==> config.mk <==
export PLATFORM = ihp-sg13g2
export DESIGN_NAME = uart_tx_cfg
export DESIGN_NICKNAME = d
export VERILOG_FILES = /design/src/rtl/uart_pkg.sv /design/src/rtl/uart_baud_gen.sv /design/src/rtl/uart_tx_cfg.sv
export SDC_FILE = /design/constraint.sdc
export NUM_CORES = 1
export LEC_CHECK = 0
export ABC_AREA = 1
export ABC_CLOCK_PERIOD_IN_PS = 1600
export BUFFER_PORTS_ARGS = -buffer_cell sg13g2_buf_2
export CORE_AREA = 18 18 116 119
export CTS_BUF_LIST = sg13g2_buf_8 sg13g2_buf_16
export CTS_CLUSTER_SIZE = 4
export DETAILED_ROUTE_END_ITERATION = 8
export DIE_AREA = 0 0 134 137
export SYNTH_ARGS = -nofsm -noshare
export SYNTH_HDL_FRONTEND = slang
export SYNTH_SLANG_ARGS = --single-unit
==> constraint.sdc <==
create_clock -name clk -period 1.6 [get_ports clk]
set_input_delay 0.32 -clock clk [delete_from_list [all_inputs] [get_ports clk]]
set_output_delay 0.32 -clock clk [all_outputs]
set_load 0.02 [all_outputs]
==> src/rtl/uart_pkg.sv <==
// Shared types and helpers for the configurable UART transmitter (and a future receiver).
package uart_pkg;

  localparam int MAX_DATA_BITS = 9;

  typedef enum logic [1:0] {
    NONE = 2'd0,
    ODD  = 2'd1,
    EVEN = 2'd2
  } parity_t;

  typedef enum logic [2:0] {
    IDLE,
    START,
    DATA,
    PARITY,
    STOP
  } tx_state_t;

  // Unused upper bits must be zero; they do not disturb the XOR.
  function automatic logic parity_bit(input logic [MAX_DATA_BITS-1:0] data,
                                      input parity_t mode);
    case (mode)
      EVEN:    parity_bit = ^data;
      ODD:     parity_bit = ~^data;
      default: parity_bit = 1'b0;
    endcase
  endfunction

endpackage

==> src/rtl/uart_baud_gen.sv <==
// Bit-period timer: counts 0..DIV-1 while not cleared and flags the last cycle of each period.
module uart_baud_gen #(
  parameter int DIV = 10
) (
  input  logic clk,
  input  logic rst,
  input  logic clr,
  output logic bit_tick
);

  localparam int CW = (DIV > 1) ? $clog2(DIV) : 1;

  logic [CW-1:0] cnt;

  assign bit_tick = !clr && (cnt == CW'(DIV - 1));

  always_ff @(posedge clk) begin
    if (rst || clr || bit_tick) begin
      cnt <= '0;
    end else begin
      cnt <= cnt + 1'b1;
    end
  end

endmodule

==> src/rtl/uart_tx_cfg.sv <==
// Configurable UART transmitter: DATA_BITS payload, optional parity, 1/2 stop bits,
// one-entry holding register so consecutive frames leave with no idle gap.
module uart_tx_cfg #(
  parameter int CLK_RATE  = 10,
  parameter int BAUD_RATE = 1,
  parameter int DATA_BITS = 8,
  parameter int PARITY    = 0,
  parameter int STOP_BITS = 1
) (
  input  logic                 clk,
  input  logic                 areset,
  input  logic                 data_write_valid,
  output logic                 data_write_ready,
  input  logic [DATA_BITS-1:0] data_in,
  output logic                 txd_out,
  output logic                 tx_busy
);
  import uart_pkg::*;

  localparam int      DIV      = CLK_RATE / BAUD_RATE;
  localparam int      BCW      = $clog2(DATA_BITS + 1);
  localparam parity_t PAR_MODE = parity_t'(PARITY);

  if (DIV < 2 || DATA_BITS < 5 || DATA_BITS > MAX_DATA_BITS ||
      PARITY < 0 || PARITY > 2 || STOP_BITS < 1 || STOP_BITS > 2) begin : g_cfg_check
    $fatal(1, "uart_tx_cfg: illegal parameter combination");
  end

  tx_state_t            state, state_next;
  logic [DATA_BITS-1:0] hold_data;
  logic [DATA_BITS-1:0] shift;
  logic                 hold_full;
  logic                 par_bit;
  logic [BCW-1:0]       bit_cnt;
  logic                 bit_tick;
  logic                 accept;
  logic                 load;
  logic                 txd_next;

  assign data_write_ready = !hold_full;
  assign accept           = data_write_valid && !hold_full;
  assign tx_busy          = (state != IDLE) || hold_full;

  // Counter is held at zero in IDLE so every frame starts on a fresh bit boundary.
  uart_baud_gen #(
    .DIV(DIV)
  ) u_baud (
    .clk     (clk),
    .rst     (areset),
    .clr     (state == IDLE),
    .bit_tick(bit_tick)
  );

  always_comb begin
    state_next = state;
    load       = 1'b0;
    case (state)
      IDLE: begin
        if (hold_full) begin
          state_next = START;
          load       = 1'b1;
        end
      end
      START: begin
        if (bit_tick) state_next = DATA;
      end
      DATA: begin
        if (bit_tick && bit_cnt == BCW'(DATA_BITS - 1)) begin
          state_next = (PAR_MODE != NONE) ? uart_pkg::PARITY : STOP;
        end
      end
      uart_pkg::PARITY: begin
        if (bit_tick) state_next = STOP;
      end
      STOP: begin
        if (bit_tick && bit_cnt == BCW'(STOP_BITS - 1)) begin
          if (hold_full) begin
            state_next = START;
            load       = 1'b1;
          end else begin
            state_next = IDLE;
          end
        end
      end
      default: state_next = IDLE;
    endcase
  end

  // Line level follows the state one cycle later, keeping every bit exactly DIV cycles.
  always_comb begin
    txd_next = 1'b1;
    case (state)
      START:            txd_next = 1'b0;
      DATA:             txd_next = shift[0];
      uart_pkg::PARITY: txd_next = par_bit;
      default:          txd_next = 1'b1;
    endcase
  end

  always_ff @(posedge clk) begin
    if (areset) begin
      state     <= IDLE;
      hold_full <= 1'b0;
      bit_cnt   <= '0;
      txd_out   <= 1'b1;
    end else begin
      state   <= state_next;
      txd_out <= txd_next;
      if (accept) begin
        hold_full <= 1'b1;
      end else if (load) begin
        hold_full <= 1'b0;
      end
      if (state_next != state) begin
        bit_cnt <= '0;
      end else if (bit_tick) begin
        bit_cnt <= bit_cnt + 1'b1;
      end
    end
  end

  always_ff @(posedge clk) begin
    if (accept) begin
      hold_data <= data_in;
    end
    if (load) begin
      shift   <= hold_data;
      par_bit <= parity_bit(MAX_DATA_BITS'(hold_data), PAR_MODE);
    end else if (state == DATA && bit_tick) begin
      shift <= shift >> 1;
    end
  end

endmodule

After elaboration in Yosys (flattened, before gate mapping) --
Cells that the tools add are included. W data, S select, Z words.
Word-level totals: input port bits 11, word-level logic and storage cells 48, output and inout port bits 3, register bits after elaboration 29
Cells by class: equality and inequality tests 7, add/subtract/negate cells 2, multiplexer cells 15, reduce and logical (&&, ||, !) cells 17
Operators with widths (count):
- $mux W8 | 2
- $mux W3 | 5
- $pmux W3 S5 | 1
- $add A4 B1 Y4 const B | 2
- $eq A3 B2 Y1 const B | 2
- $logic_and A1 B1 Y1 | 5
- $mux W1 | 5
- $eq A4 B3 Y1 const B | 1
- $eq A4 B4 Y1 const B | 1
- $logic_not A4 Y1 | 1
- $pmux W1 S2 | 2
- $reduce_bool A2 Y1 | 2
- $reduce_or A2 Y1 | 2
- $eq A3 B1 Y1 const B | 1
- $eq A3 B3 Y1 const B | 1
- $logic_not A3 Y1 | 1
- $logic_or A1 B1 Y1 | 3
- $ne A3 B3 Y1 | 1
- $reduce_bool A3 Y1 | 1
- $logic_not A1 Y1 | 2

Longest topological paths before layout --
Gate-level depths: netlist of the first run.
depth in word-level cells 8, depth in mapped cells 10, gate-level depth less buffers 9

By module --
A second synthesis of the first run with hierarchy kept.
Unflattened totals: cell total of the unflattened synthesis 155, area, all modules 2623.6 µm²
Modules (own cells, without submodules):
- uart_tx_cfg | cells each 131, area an instance 2240.7 µm², times used 1, seq. area each 1224.7 µm²
- uart_baud_gen | cells each 24, area an instance 382.8 µm², times used 1, seq. area each 196.0 µm²

Least setup slack after synthesis of the first run --
Ideal clock, no wire load.
path type reg2reg, start point reg u_baud.cnt[1], end point reg shift[0], clock period less this slack 0.948 ns, data required time 1.482 ns, stages on the path, launching flop included 11, path slack 0.652 ns, buffers on the path 1, data arrival time 0.830 ns, library setup time 0.118 ns, path through dfrbpq_1 inv_4 nand2_2 nor2_2 nand2_2 nand2_2 nand2_2 buf_8 nor2b_2 nor2b_1 nand2_2
On the way: cells in the longest elaborated chain, start to end 6, elaborated cells between the ends (all ways) 8, those cells by class eq/ne: 1; mux: 3; reduce/logical: 4
RTL lines:
- start: declaration | RTL line uart_baud_gen.sv:13 | logic [CW-1:0] cnt;
- start signal: assignment | RTL line uart_baud_gen.sv:21 | cnt <= cnt + 1'b1;
- $eq A4 B4 Y1 (*) | RTL line uart_baud_gen.sv:15 | assign bit_tick = !clr && (cnt == CW'(DIV - 1));
- $logic_and A1 B1 Y1 (*) | RTL line uart_baud_gen.sv:15
- $logic_and A1 B1 Y1 | RTL line uart_tx_cfg.sv:76 | if (bit_tick && bit_cnt == BCW'(STOP_BITS - 1)) begin
- $mux W1 | RTL line uart_tx_cfg.sv:76
- $pmux W1 S2 | RTL line uart_tx_cfg.sv:57 | case (state)
- $mux W8 / $reduce_bool A2 Y1 (equally long branches)
- end signal: assignment | RTL line uart_tx_cfg.sv:127 | shift <= hold_data;
- end signal: assignment | RTL line uart_tx_cfg.sv:130 | shift <= shift >> 1;
- end: declaration | RTL line uart_tx_cfg.sv:31 | logic [DATA_BITS-1:0] shift;
Every way passes the cells marked *; elsewhere a longest branch is shown, timed or not. A chain may end at the register's enable or synchronous reset.

Final worst setup path of the first run --
start point reg state[0], end point out tx_busy
On the way: cells in the longest elaborated chain, start to end 2
RTL lines:
- start: declaration | RTL line uart_tx_cfg.sv:29 | tx_state_t state, state_next;
- start signal: assignment | RTL line uart_tx_cfg.sv:107 | state <= state_next;
- $reduce_bool A3 Y1 | RTL line uart_tx_cfg.sv:42 | assign tx_busy = (state != IDLE) || hold_full;
- $logic_or A1 B1 Y1 | RTL line uart_tx_cfg.sv:42
- end: declaration | RTL line uart_tx_cfg.sv:16 | output logic tx_busy
Every way passes these cells.

==> metrics.md, run 1 <==
| Metric | Value |
|---|---|
| Leakage | 404 nW |
| CP cell instances | inv_1 -> nand2_1 -> nor2_1 -> nand2_1 -> buf_2 |
| Simple-Gate Fraction of Synth Area | 32.9% |
| Seq. cell area | 1420 µm² |
| Crit path capture | tx_busy |
| WS Path Type | register to output pin |
| Die area | 18400 µm² |
| Rows | 26 |
| Worst endpoint required time | 1.28 ns |
| Combinational Power Share | 8.3% |
| Switch Pwr | 0.321 mW |
| Max-fanout violation count | 0 |
| Hold buffer count at CTS | 0 |
| Switching part of the total power | 16.9% |
| Final Hold Viols | 0 |
| Syn Area/Cell | 15.2 µm² |
| Top cells by count, synth | nand2_1, dfrbpq_1, nor2_1, inv_1, a21oi_1 |
| Max FO, Critical Path | 4 |
| Post-synth cell types | 24 |
| Via count | 1141 |
| R2R depth | 10 |
| Root buf cell | buf_8 |
| Clock buffer depth | 2 |
| Area taken by multi-input logic gates | 1170 µm² |
| Setup TNS | 0 ns |
| Die X-Extent | 134 µm |
| Post-synthesis mux area share | 2.62% |
| Clock power share | 32.7% |
| CTS Buf Count | 9 |
| Largest family of logic cells by synthesized area | simple AND/OR/NAND/NOR gates |
| H-tree depth | 3 |
| Ys flop type | dfrbpq_1 |
| Fin cells | 237 |
| Slew Limit Headroom | 91.0% |
| CP dominant cell by count | nand2_1 |
| Clk Latency, worst-skew pair | 0.17 ns |
| # IOs | 14 |
| Cts repair resizes | 0 |
| Initial antenna violation count | 0 |
| Design Area, Final | 3310 µm² |
| Post-route ant nets | 0 |
| P per Cell Area | 575 nW/µm² |
| Skew final | 0.00138 ns |
| Layout net count | 247 |
| Global route overflow | 0 |
| Initial DRC Count | 20 |
| Least-Margin Pin Slew | 0.226 ns |
| Crit-path leading delay family | simple AND/OR/NAND/NOR gates |
| Routed len/inst | 16.8 µm |
| Drt total wl | 3.98 mm |
| Hold Path Class | register to register |
| Critical Path Source Type | register |
| Post-synth top area share | 51.2% |
| Crit path from | state[0]$_SDFF_PP0_ |
| Core ar. | 9580 µm² |
| Syn Std Cell Area | 2770 µm² |
| Clk sink count | 29 |
| Initial DRT Pass Iterations | 4 |
| CTS tree | built |
| Initial cell density of the core | 29.0% |
| Tmin final | 1.21 ns |
| Outcome | finished, final reports clean |
| Clock transition at path regs | 0.02 ns |
| Input/output buffers | 13 |
| CP arrival | 0.89 ns |
| Max-slew violations | 0 |
| Area leader, netlist | dfrbpq_1 |
| VDD IR max | 3.46 mV |
| Compound-cell area share of the yosys netlist | 4.97% |
| Cell depth of the worst setup path | 5 |
| Largest net degree at the start of global routing | 9 |
| Max-Cap Viols | 0 |
| Fmax | 825 MHz |
| Biggest cell delay along the critical path | 0.19 ns |
| Unrepaired setup endpoints after global routing | no |
| First-pass GRT wire length | 6.70 mm |
| XOR/XNOR Fraction of Synth Area | 1.57% |
| Layout area overhead | 19.2% |
| WP buf/inv | 2 |
| Sequential share of power | 59.0% |
| Vias in the first global route | 1185 |
| Share of cells above drive strength 1 | 18.6% |
| Slowest cell on the critical path | dfrbpq_1 |
| Sequential share of the synthesized area | 51.2% |
| Dpl hpwl | 3.11 mm |
| Synth Instances | 183 |
| Post-CTS setup buffers | 0 |
| Count leader, synth | nand2_1 |
| R2R setup slack | 0.42 ns |
| Reg2reg start | u_baud.cnt[1]$_SDFF_PP0_ |
| Post-route clock period utilization | 75.8% |
| Post-synthesis register bit count | 29 |
| Cells after DPL | 225 |
| Final setup margin | 0.388 ns |
| Hold WS | 0.293 ns |
| Dpl ws | 0.400 ns |
| Internal power | 1.58 mW |
| Vias per inst | 4.81 |
| Placed cell area | 3080 µm² |
| CP Capture Type | output pin |
| Reg-to-reg endpoint | shift[2]$_DFFE_PP_ |
| Yosys warnings | 1 |
| Global placement routability congestion | 0.473 |
| Tapcell count | 0 |
| Diode count | 0 |
| Die Ht | 137 µm |
| Count of filler cells inserted in the layout | 647 |
| Synth top area cells | dfrbpq_1, nand2_1, nor2_1 |
| Total GRT Usage | 3.35% |
| DRC | 0 |
| Final setup fails | 0 |
placed cells by master (no fill, tap or decap), types with 2 or more instances in the layout:
cell type	count
nor2_2	2
nor2b_2	7
nor3_1	8
buf_8	9
nand2_1	35
mux2_1	4
inv_1	21
nand2_2	10
buf_1	4
tiehi	29
nor2_1	24
buf_2	13
a21oi_1	13
dfrbpq_1	29
xnor2_1	3
nor2b_1	7
nand3_1	12
registers in the layout, summed over array words and instances (netlist names):
register	count
state	3
hold_data	8
txd_out	1
u_baud.cnt	4
shift	8
bit_cnt	4
hold_full	1
power by group through the flow:
stage | Combinational (mW) | Clock (mW) | Sequential (mW)
floorplan | 0.128 | 0 | 1.12
global placement | 0.156 | 0 | 1.13
detailed placement | 0.160 | 0 | 1.13
CTS | 0.161 | 0.642 | 1.12
global route | 0.182 | 0.670 | 1.13
finish | 0.158 | 0.622 | 1.12
per-layer routing:
layer | up-vias | global-route usage, % | wire length (µm)
Metal5 | - | 0 | 0
Metal4 | 0 | 0.0249 | 36
Metal3 | 7 | 5.57 | 1720
Metal2 | 457 | 8.03 | 2220
Metal1 | 677 | - | -
how the worst min path moves through the flow:
stage / startpoint / endpoint / slack (ns) / depth (start not counted)
finish: hold_data[7]$_DFFE_PP_ / shift[7]$_SDFFCE_PN0P_ / 0.29 / 2
global route: areset / state[2]$_SDFF_PP0_ / 0.30 / 2
CTS: areset / state[1]$_SDFF_PP0_ / 0.30 / 2
detailed placement: hold_data[3]$_DFFE_PP_ / hold_data[3]$_DFFE_PP_ / 0.29 / 2
global placement: hold_data[1]$_DFFE_PP_ / hold_data[1]$_DFFE_PP_ / 0.28 / 2
floorplan: shift[7]$_SDFFCE_PN0P_ / shift[7]$_SDFFCE_PN0P_ / 0.27 / 2
worst min-delay path, delay by kind of cell, from the launching register on:
family           cells  cell delay, ns
AND/OR/NAND/NOR      2            0.09
flip-flops           1            0.17
final cells by class:
type,instances,area share [%]
Sequential cell,29,43.0
Multi-Input combinational cell,129,35.3
Clock buffer,9,6.42
Tie cell,29,6.36
Timing Repair Buffer,17,4.44
Inverter,21,4.06
Clock inverter,3,0.494
through the flow:
stage	total power, mW	util (%)
finish	1.90	34.5
global route	1.98	34.5
CTS	1.93	34.5
detailed placement	1.29	32.2
global placement	1.28	32.2
floorplan	1.25	-
cells by family after synthesis:
group	Yosys count
compound gates	15
mux	4
xor+xnor	3
other cells	1
flops	29
simple gates	107
buf+inv	24
(Power assumes the default switching activity.)
==> run 2, diff against run 1 <==
Settings changed: ABC_CLOCK_PERIOD_IN_PS 1600 to 980.
Clock period 1.6 ns to 0.98 ns, I/O delays scaled along.
==> run 2 against run 1 <==
  * Largest power group unchanged
  * Final cell count rose by 8.9%
  * Non-clock buffer count rose by 21
  * Flip-flop and latch count unchanged
  * Worst hold slack worse by 0.11 ns
  * Utilization up 3.2 points
  * Clock power up 64%
  * Sequential share of layout area fell by 3.4 points
  * First-iteration DRC count rose by 95%
==> metrics.md, run 2 (synthesis results as in run 1) <==
| Metric | Value |
|---|---|
| Initial DRC Count | 39 |
| CP arrival | 1.01 ns |
| CP Capture Type | register |
| Die area | 18400 µm² |
| Cells after DPL | 239 |
| Placed cell area | 3210 µm² |
| Input/output buffers | 13 |
| Regs by FF count | hold_data x8, shift x8 |
| Max-Cap Viols | 0 |
| Combinational Power Share | 9.1% |
| Design Area, Final | 3610 µm² |
| Outcome | finished, final reports clean |
| Final core occ | 37.7% |
| R2R setup slack | 0.009 ns |
| Clk Latency, worst-skew pair | 0.17 ns |
| Max Used Layer | Metal4 |
| H-tree depth | 3 |
| Drt total wl | 4.40 mm |
| Layout area overhead | 30.3% |
| Die X-Extent | 134 µm |
| Count of filler cells inserted in the layout | 631 |
| Hold WS | 0.188 ns |
| Biggest cell delay along the critical path | 0.19 ns |
| Core ar. | 9580 µm² |
| Unrepaired setup endpoints after global routing | yes |
| Root buf cell | buf_8 |
| Initial DRT Pass Iterations | 4 |
| CP dominant cell by count | nand2_2 |
| Post-route ant nets | 0 |
| Total GRT Usage | 3.53% |
| Hold Path Class | input pin to register |
| Fin cells | 258 |
| Dpl hpwl | 3.30 mm |
| Largest net degree at the start of global routing | 9 |
| Least-Margin Pin Slew | 0.163 ns |
| Global route overflow | 0 |
| WS Path Type | register to register |
| Layout net count | 268 |
| Critical Path Source Type | register |
| Setup TNS | 0 ns |
| # IOs | 14 |
| Tmin final | 0.971 ns |
| Global placement routability congestion | 0.471 |
| Metal3 Wirelength | 1.73 mm |
| Max-fanout violation count | 0 |
| VDD IR max | 13.1 mV |
| Via count | 1224 |
| Crit-path leading delay family | simple AND/OR/NAND/NOR gates |
| Slowest cell on the critical path | dfrbpq_2 |
| DRC | 0 |
| Post-route clock period utilization | 99.1% |
| CTS Buf Count | 9 |
| Share of cells above drive strength 1 | 30.6% |
| Initial antenna violation count | 0 |
| Vias per inst | 4.74 |
| Switching part of the total power | 17.0% |
| P per Cell Area | 868 nW/µm² |
| CP cell instances | inv_2 -> nand2_2 -> nor2_2 -> buf_2 -> nand2_2 -> xnor2_1 -> nor3_2 |
| Switch Pwr | 0.535 mW |
| Internal power | 2.60 mW |
| Clock transition at path regs | 0.03 ns |
| Clock buffer depth | 2 |
| Max-slew violations | 0 |
| Diode count | 0 |
| Metal4 WL post-DR | 69 µm |
| Routed len/inst | 17.0 µm |
| Final Hold Viols | 0 |
| Sequential share of power | 58.4% |
| Worst endpoint required time | 1.02 ns |
| Fmax | 1030 MHz |
| Die Ht | 137 µm |
| WP buf/inv | 2 |
| Max FO, Critical Path | 5 |
| Skew final | 0.00241 ns |
| Slew Limit Headroom | 93.5% |
| Initial cell density of the core | 29.0% |
| Final setup fails | 0 |
| First-pass GRT wire length | 6.99 mm |
| CTS tree | built |
| Vias in the first global route | 1270 |
| Most frequent cells in the layout | nand2_1, tiehi, dfrbpq_1 |
| Metal2 WL | 2.60 mm |
| Clock power share | 32.5% |
| Leakage | 386 nW |
| Clk sink count | 29 |
| Rows | 26 |
| Tapcell count | 0 |
-- run 2: cell types whose count changed in the layout (fill, tap and decap cells not counted), moves of 6 or more --
| cell | before | now |
|---|---|---|
| nor2_1 | 24 | 16 |
| buf_1 | 4 | 18 |
| nand2_1 | 35 | 29 |
| nand2_2 | 10 | 16 |
| nor2_2 | 2 | 10 |
-- run 2: metal layers --
| layer | vias to the layer above | GRT usage (%) |
|---|---|---|
| Metal1 | 722 | - |
| Metal2 | 488 | 9.13 |
| Metal3 | 14 | 5.39 |
| Metal4 | 0 | 0 |
| Metal5 | - | 0 |
-- run 2: final cells by class --
type | count | area [µm²] | share of cell area, %
Clock buffer | 9 | 212 | 5.87
Multi-Input combinational cell | 129 | 1270 | 35.0
Clock inverter | 3 | 16.3 | 0.452
Tie cell | 29 | 210 | 5.82
Timing Repair Buffer | 38 | 343 | 9.49
Inverter | 21 | 138 | 3.82
Sequential cell | 29 | 1430 | 39.5
-- run 2: power groups by stage --
stage                     combinational (mW)  sequential [mW]  clock (mW)
after CTS                              0.278             1.83        1.04
after global placement                 0.269             1.84           0
after detailed placement               0.273             1.84           0
final                                  0.286             1.83        1.02
after global routing                   0.322             1.84        1.12
after floorplan                        0.209             1.83           0
-- run 2: path summary, 6_finish.rpt --
path	start	end	cells after the start
max	u_baud.cnt[2]$_SDFF_PP0_	bit_cnt[0]$_SDFFE_PP0P_	7
min	areset	state[1]$_SDFF_PP0_	2
max reg2reg	u_baud.cnt[2]$_SDFF_PP0_	bit_cnt[0]$_SDFFE_PP0P_	7
min reg2reg	hold_data[2]$_DFFE_PP_	hold_data[2]$_DFFE_PP_	2
-- run 2: timing repair --
| item | in CTS | in global routing |
|---|---|---|
| setup buffers | 0 | 7 |
| gates resized for setup | 3 | 29 |
| setup endpoints to repair | 11 | 16 |
| pin swaps | 0 | 4 |
| hold buffers | 0 | 0 |
-- run 2: worst register-to-register path, stage by stage (launching register included) --
cell and delay (ns):
dfrbpq_2 0.19, inv_2 0.04, nand2_2 0.04, nor2_2 0.12, buf_2 0.11, nand2_2 0.11, xnor2_1 0.15, nor3_2 0.09
-- run 2: per-stage QoR --
stage / worst slack [ns] / total power [mW]
2_1_floorplan: 0.0319 / 2.04
3_3_place_gp: 0.0408 / 2.11
3_5_place_dp: -0.0179 / 2.11
4_1_cts: 0.00350 / 3.15
5_1_grt: -0.0606 / 3.28
6_report: 0.00851 / 3.14
==> run 3, diff against run 2 <==
Settings changed: BUFFER_PORTS_ARGS -buffer_cell sg13g2_buf_2 to unset, DONT_BUFFER_PORTS set to 1.
==> run 3 against run 2 <==
  * Sequential power about the same
  * Setup slack improved by 0.0021 ns
  * Final area decreased by 3.6%
  * Non-clock buffer count decreased by 17
  * Maximum frequency increased by 0.22%
  * Final cell count decreased by 6.6%
  * Critical path depth increased by 2
  * Clock skew about the same
  * Via count decreased by 3.2%
  * Sequential share of layout area increased by 1.6 points
  * Flip-flop and latch count unchanged
  * Wire length decreased by 5.6%
==> metrics.md, run 3 (synthesis results as in run 1) <==
| Metric | Value |
|---|---|
| Clock transition at path regs | 0.03 ns |
| Post-route clock period utilization | 98.9% |
| Total GRT Usage | 3.59% |
| CP Capture Type | register |
| Min-Delay Path Depth | 1 |
| Initial DRT Pass Iterations | 4 |
| H-tree depth | 3 |
| CP arrival | 1.01 ns |
| # IOs | 14 |
| Most frequent cells in the layout | tiehi, nand2_1, dfrbpq_1 |
| Global route overflow | 0 |
| First-pass GRT wire length | 7.09 mm |
| Dpl ws | 0.0224 ns |
| Final Power | 3.13 mW |
| Largest net degree at the start of global routing | 9 |
| Fmax | 1030 MHz |
| Hold endpoint | state[1]$_SDFF_PP0_ |
| Final setup fails | 0 |
| Clk sink count | 29 |
| Vias per inst | 4.92 |
| Via count | 1185 |
| Dpl hpwl | 3.31 mm |
| Layout net count | 251 |
| Rows | 26 |
| Hold buffer count at CTS | 0 |
| Vias in the first global route | 1247 |
| Least-Margin Pin Slew | 0.172 ns |
| Reg-to-reg endpoint | shift[2]$_DFFE_PP_ |
| Worst endpoint required time | 1.02 ns |
| Max-slew violations | 0 |
| Hold Path Class | input pin to register |
| Initial cell density of the core | 29.0% |
| Reg2reg start | u_baud.cnt[2]$_SDFF_PP0_ |
| CTS tree | built |
| Count of filler cells inserted in the layout | 629 |
| Gr busiest metal | Metal2 |
| P per Cell Area | 899 nW/µm² |
| CP dominant cell by count | nand2_2 |
| Seq. cell area | 1430 µm² |
| WS Path Type | register to register |
| Max-Cap Viols | 0 |
| Regs by FF count | hold_data x8, shift x8 |
| Tapcell count | 0 |
| Global routing Metal4 resource utilization | 0% |
| Root buf cell | buf_8 |
| Input/output buffers | 0 |
| Global placement routability congestion | 0.474 |
| Die X-Extent | 134 µm |
| Leakage | 397 nW |
| Clk Latency, worst-skew pair | 0.17 ns |
| Core ar. | 9580 µm² |
| Routed len/inst | 17.2 µm |
| Share of cells above drive strength 1 | 29.5% |
| CTS Buf Count | 9 |
| Unrepaired setup endpoints after global routing | yes |
| Tmin final | 0.969 ns |
| Most common cell after layout, fill and taps aside | tiehi |
| Die area | 18400 µm² |
| Area taken by multi-input logic gates | 1270 µm² |
| Biggest cell delay along the critical path | 0.20 ns |
| Critical Path Source Type | register |
| Initial DRC Count | 64 |
| Max FO, Critical Path | 7 |
| Slew Limit Headroom | 93.2% |
| R2R setup slack | 0.01 ns |
| Outcome | finished, final reports clean |
| Clock buffer depth | 2 |
| Die Ht | 137 µm |
| Hold_sp | areset |
| VDD IR max | 7.47 mV |
| Cells after DPL | 228 |
| Final setup margin | 0.0106 ns |
| Diode count | 0 |
| Drt total wl | 4.15 mm |
| DRC | 0 |
| Layout area overhead | 25.6% |
| Skew final | 0.00283 ns |
| GRT Metal2 Usage | 9.03% |
| Max-fanout violation count | 0 |
| CP cell instances | inv_4 -> nand2_2 -> nor2_2 -> nand3_1 -> buf_8 -> inv_8 -> nand2_2 -> nor2b_2 -> nor2b_1 |
| GR Util Metal3 | 5.66% |
| Post-route ant nets | 0 |
| Slowest cell on the critical path | dfrbpq_2 |
| Initial antenna violation count | 0 |
| R2R depth | 9 |
| Final Hold Viols | 0 |
| Fin cells | 241 |
-- run 3: changes by cell type in the layout (fill, tap and decap cells not counted), sizes merged --
cell and delta:
buf -17
-- run 3: repair_timing --
item | CTS | global route
setup endpoints to repair | 1 | 15
pin swaps | 0 | 7
gates resized for setup | 2 | 39
setup buffers | 0 | 1
-- run 3: how the worst max path moves through the flow --
| stage | slack (ns) | from | endpoint |
|---|---|---|---|
| floorplan | 0.03 | u_baud.cnt[1]$_SDFF_PP0_ | shift[5]$_DFFE_PP_ |
| global placement | 0.04 | u_baud.cnt[3]$_SDFF_PP0_ | bit_cnt[3]$_SDFFE_PP0P_ |
| detailed placement | 0.02 | u_baud.cnt[0]$_SDFF_PP0_ | bit_cnt[1]$_SDFFE_PP0P_ |
| CTS | 0.009 | u_baud.cnt[0]$_SDFF_PP0_ | bit_cnt[1]$_SDFFE_PP0P_ |
| global route | -0.05 | u_baud.cnt[2]$_SDFF_PP0_ | shift[2]$_DFFE_PP_ |
| finish | 0.01 | u_baud.cnt[2]$_SDFF_PP0_ | shift[2]$_DFFE_PP_ |
-- run 3: cell type report --
cell class,count,area share (%)
timing repair buffer,21,5.68
multi-input combinational,129,36.4
sequential,29,41.1
inverter,21,4.22
tie,29,6.04
clock inverter,3,0.469
clock buffer,9,6.09
-- run 3: power breakdown --
part	total [mW]	internal, mW	switching, mW
clock	1.02	0.680	0.344
sequential	1.84	1.78	0.0530
combinational	0.271	0.127	0.143
-- run 3: stage by stage --
step	hold slack, ns	setup TNS (ns)	util, %	area, µm²
6_report	0.0780	0	36.4	3480
3_3_place_gp	0.254	0	32.3	3090
2_1_floorplan	0.249	0	-	2980
5_1_grt	0.0691	-0.281	36.4	3480
3_5_place_dp	0.254	0	32.3	3090
4_1_cts	0.0739	0	34.7	3330
-- run 3: metal layers --
metal	part of all wire [%]	wire length, µm	vias up
Metal5	0	0	-
Metal1	-	-	691
Metal2	56	2340	482
Metal3	43	1770	12
Metal4	1.1	47	0
-- run 3: worst max-delay path: cells and delay by family (launching register included) --
family	cells	cell delay, ns
AND/OR/NAND/NOR	6	0.47
flip-flops	1	0.20
buffers and inverters	3	0.18
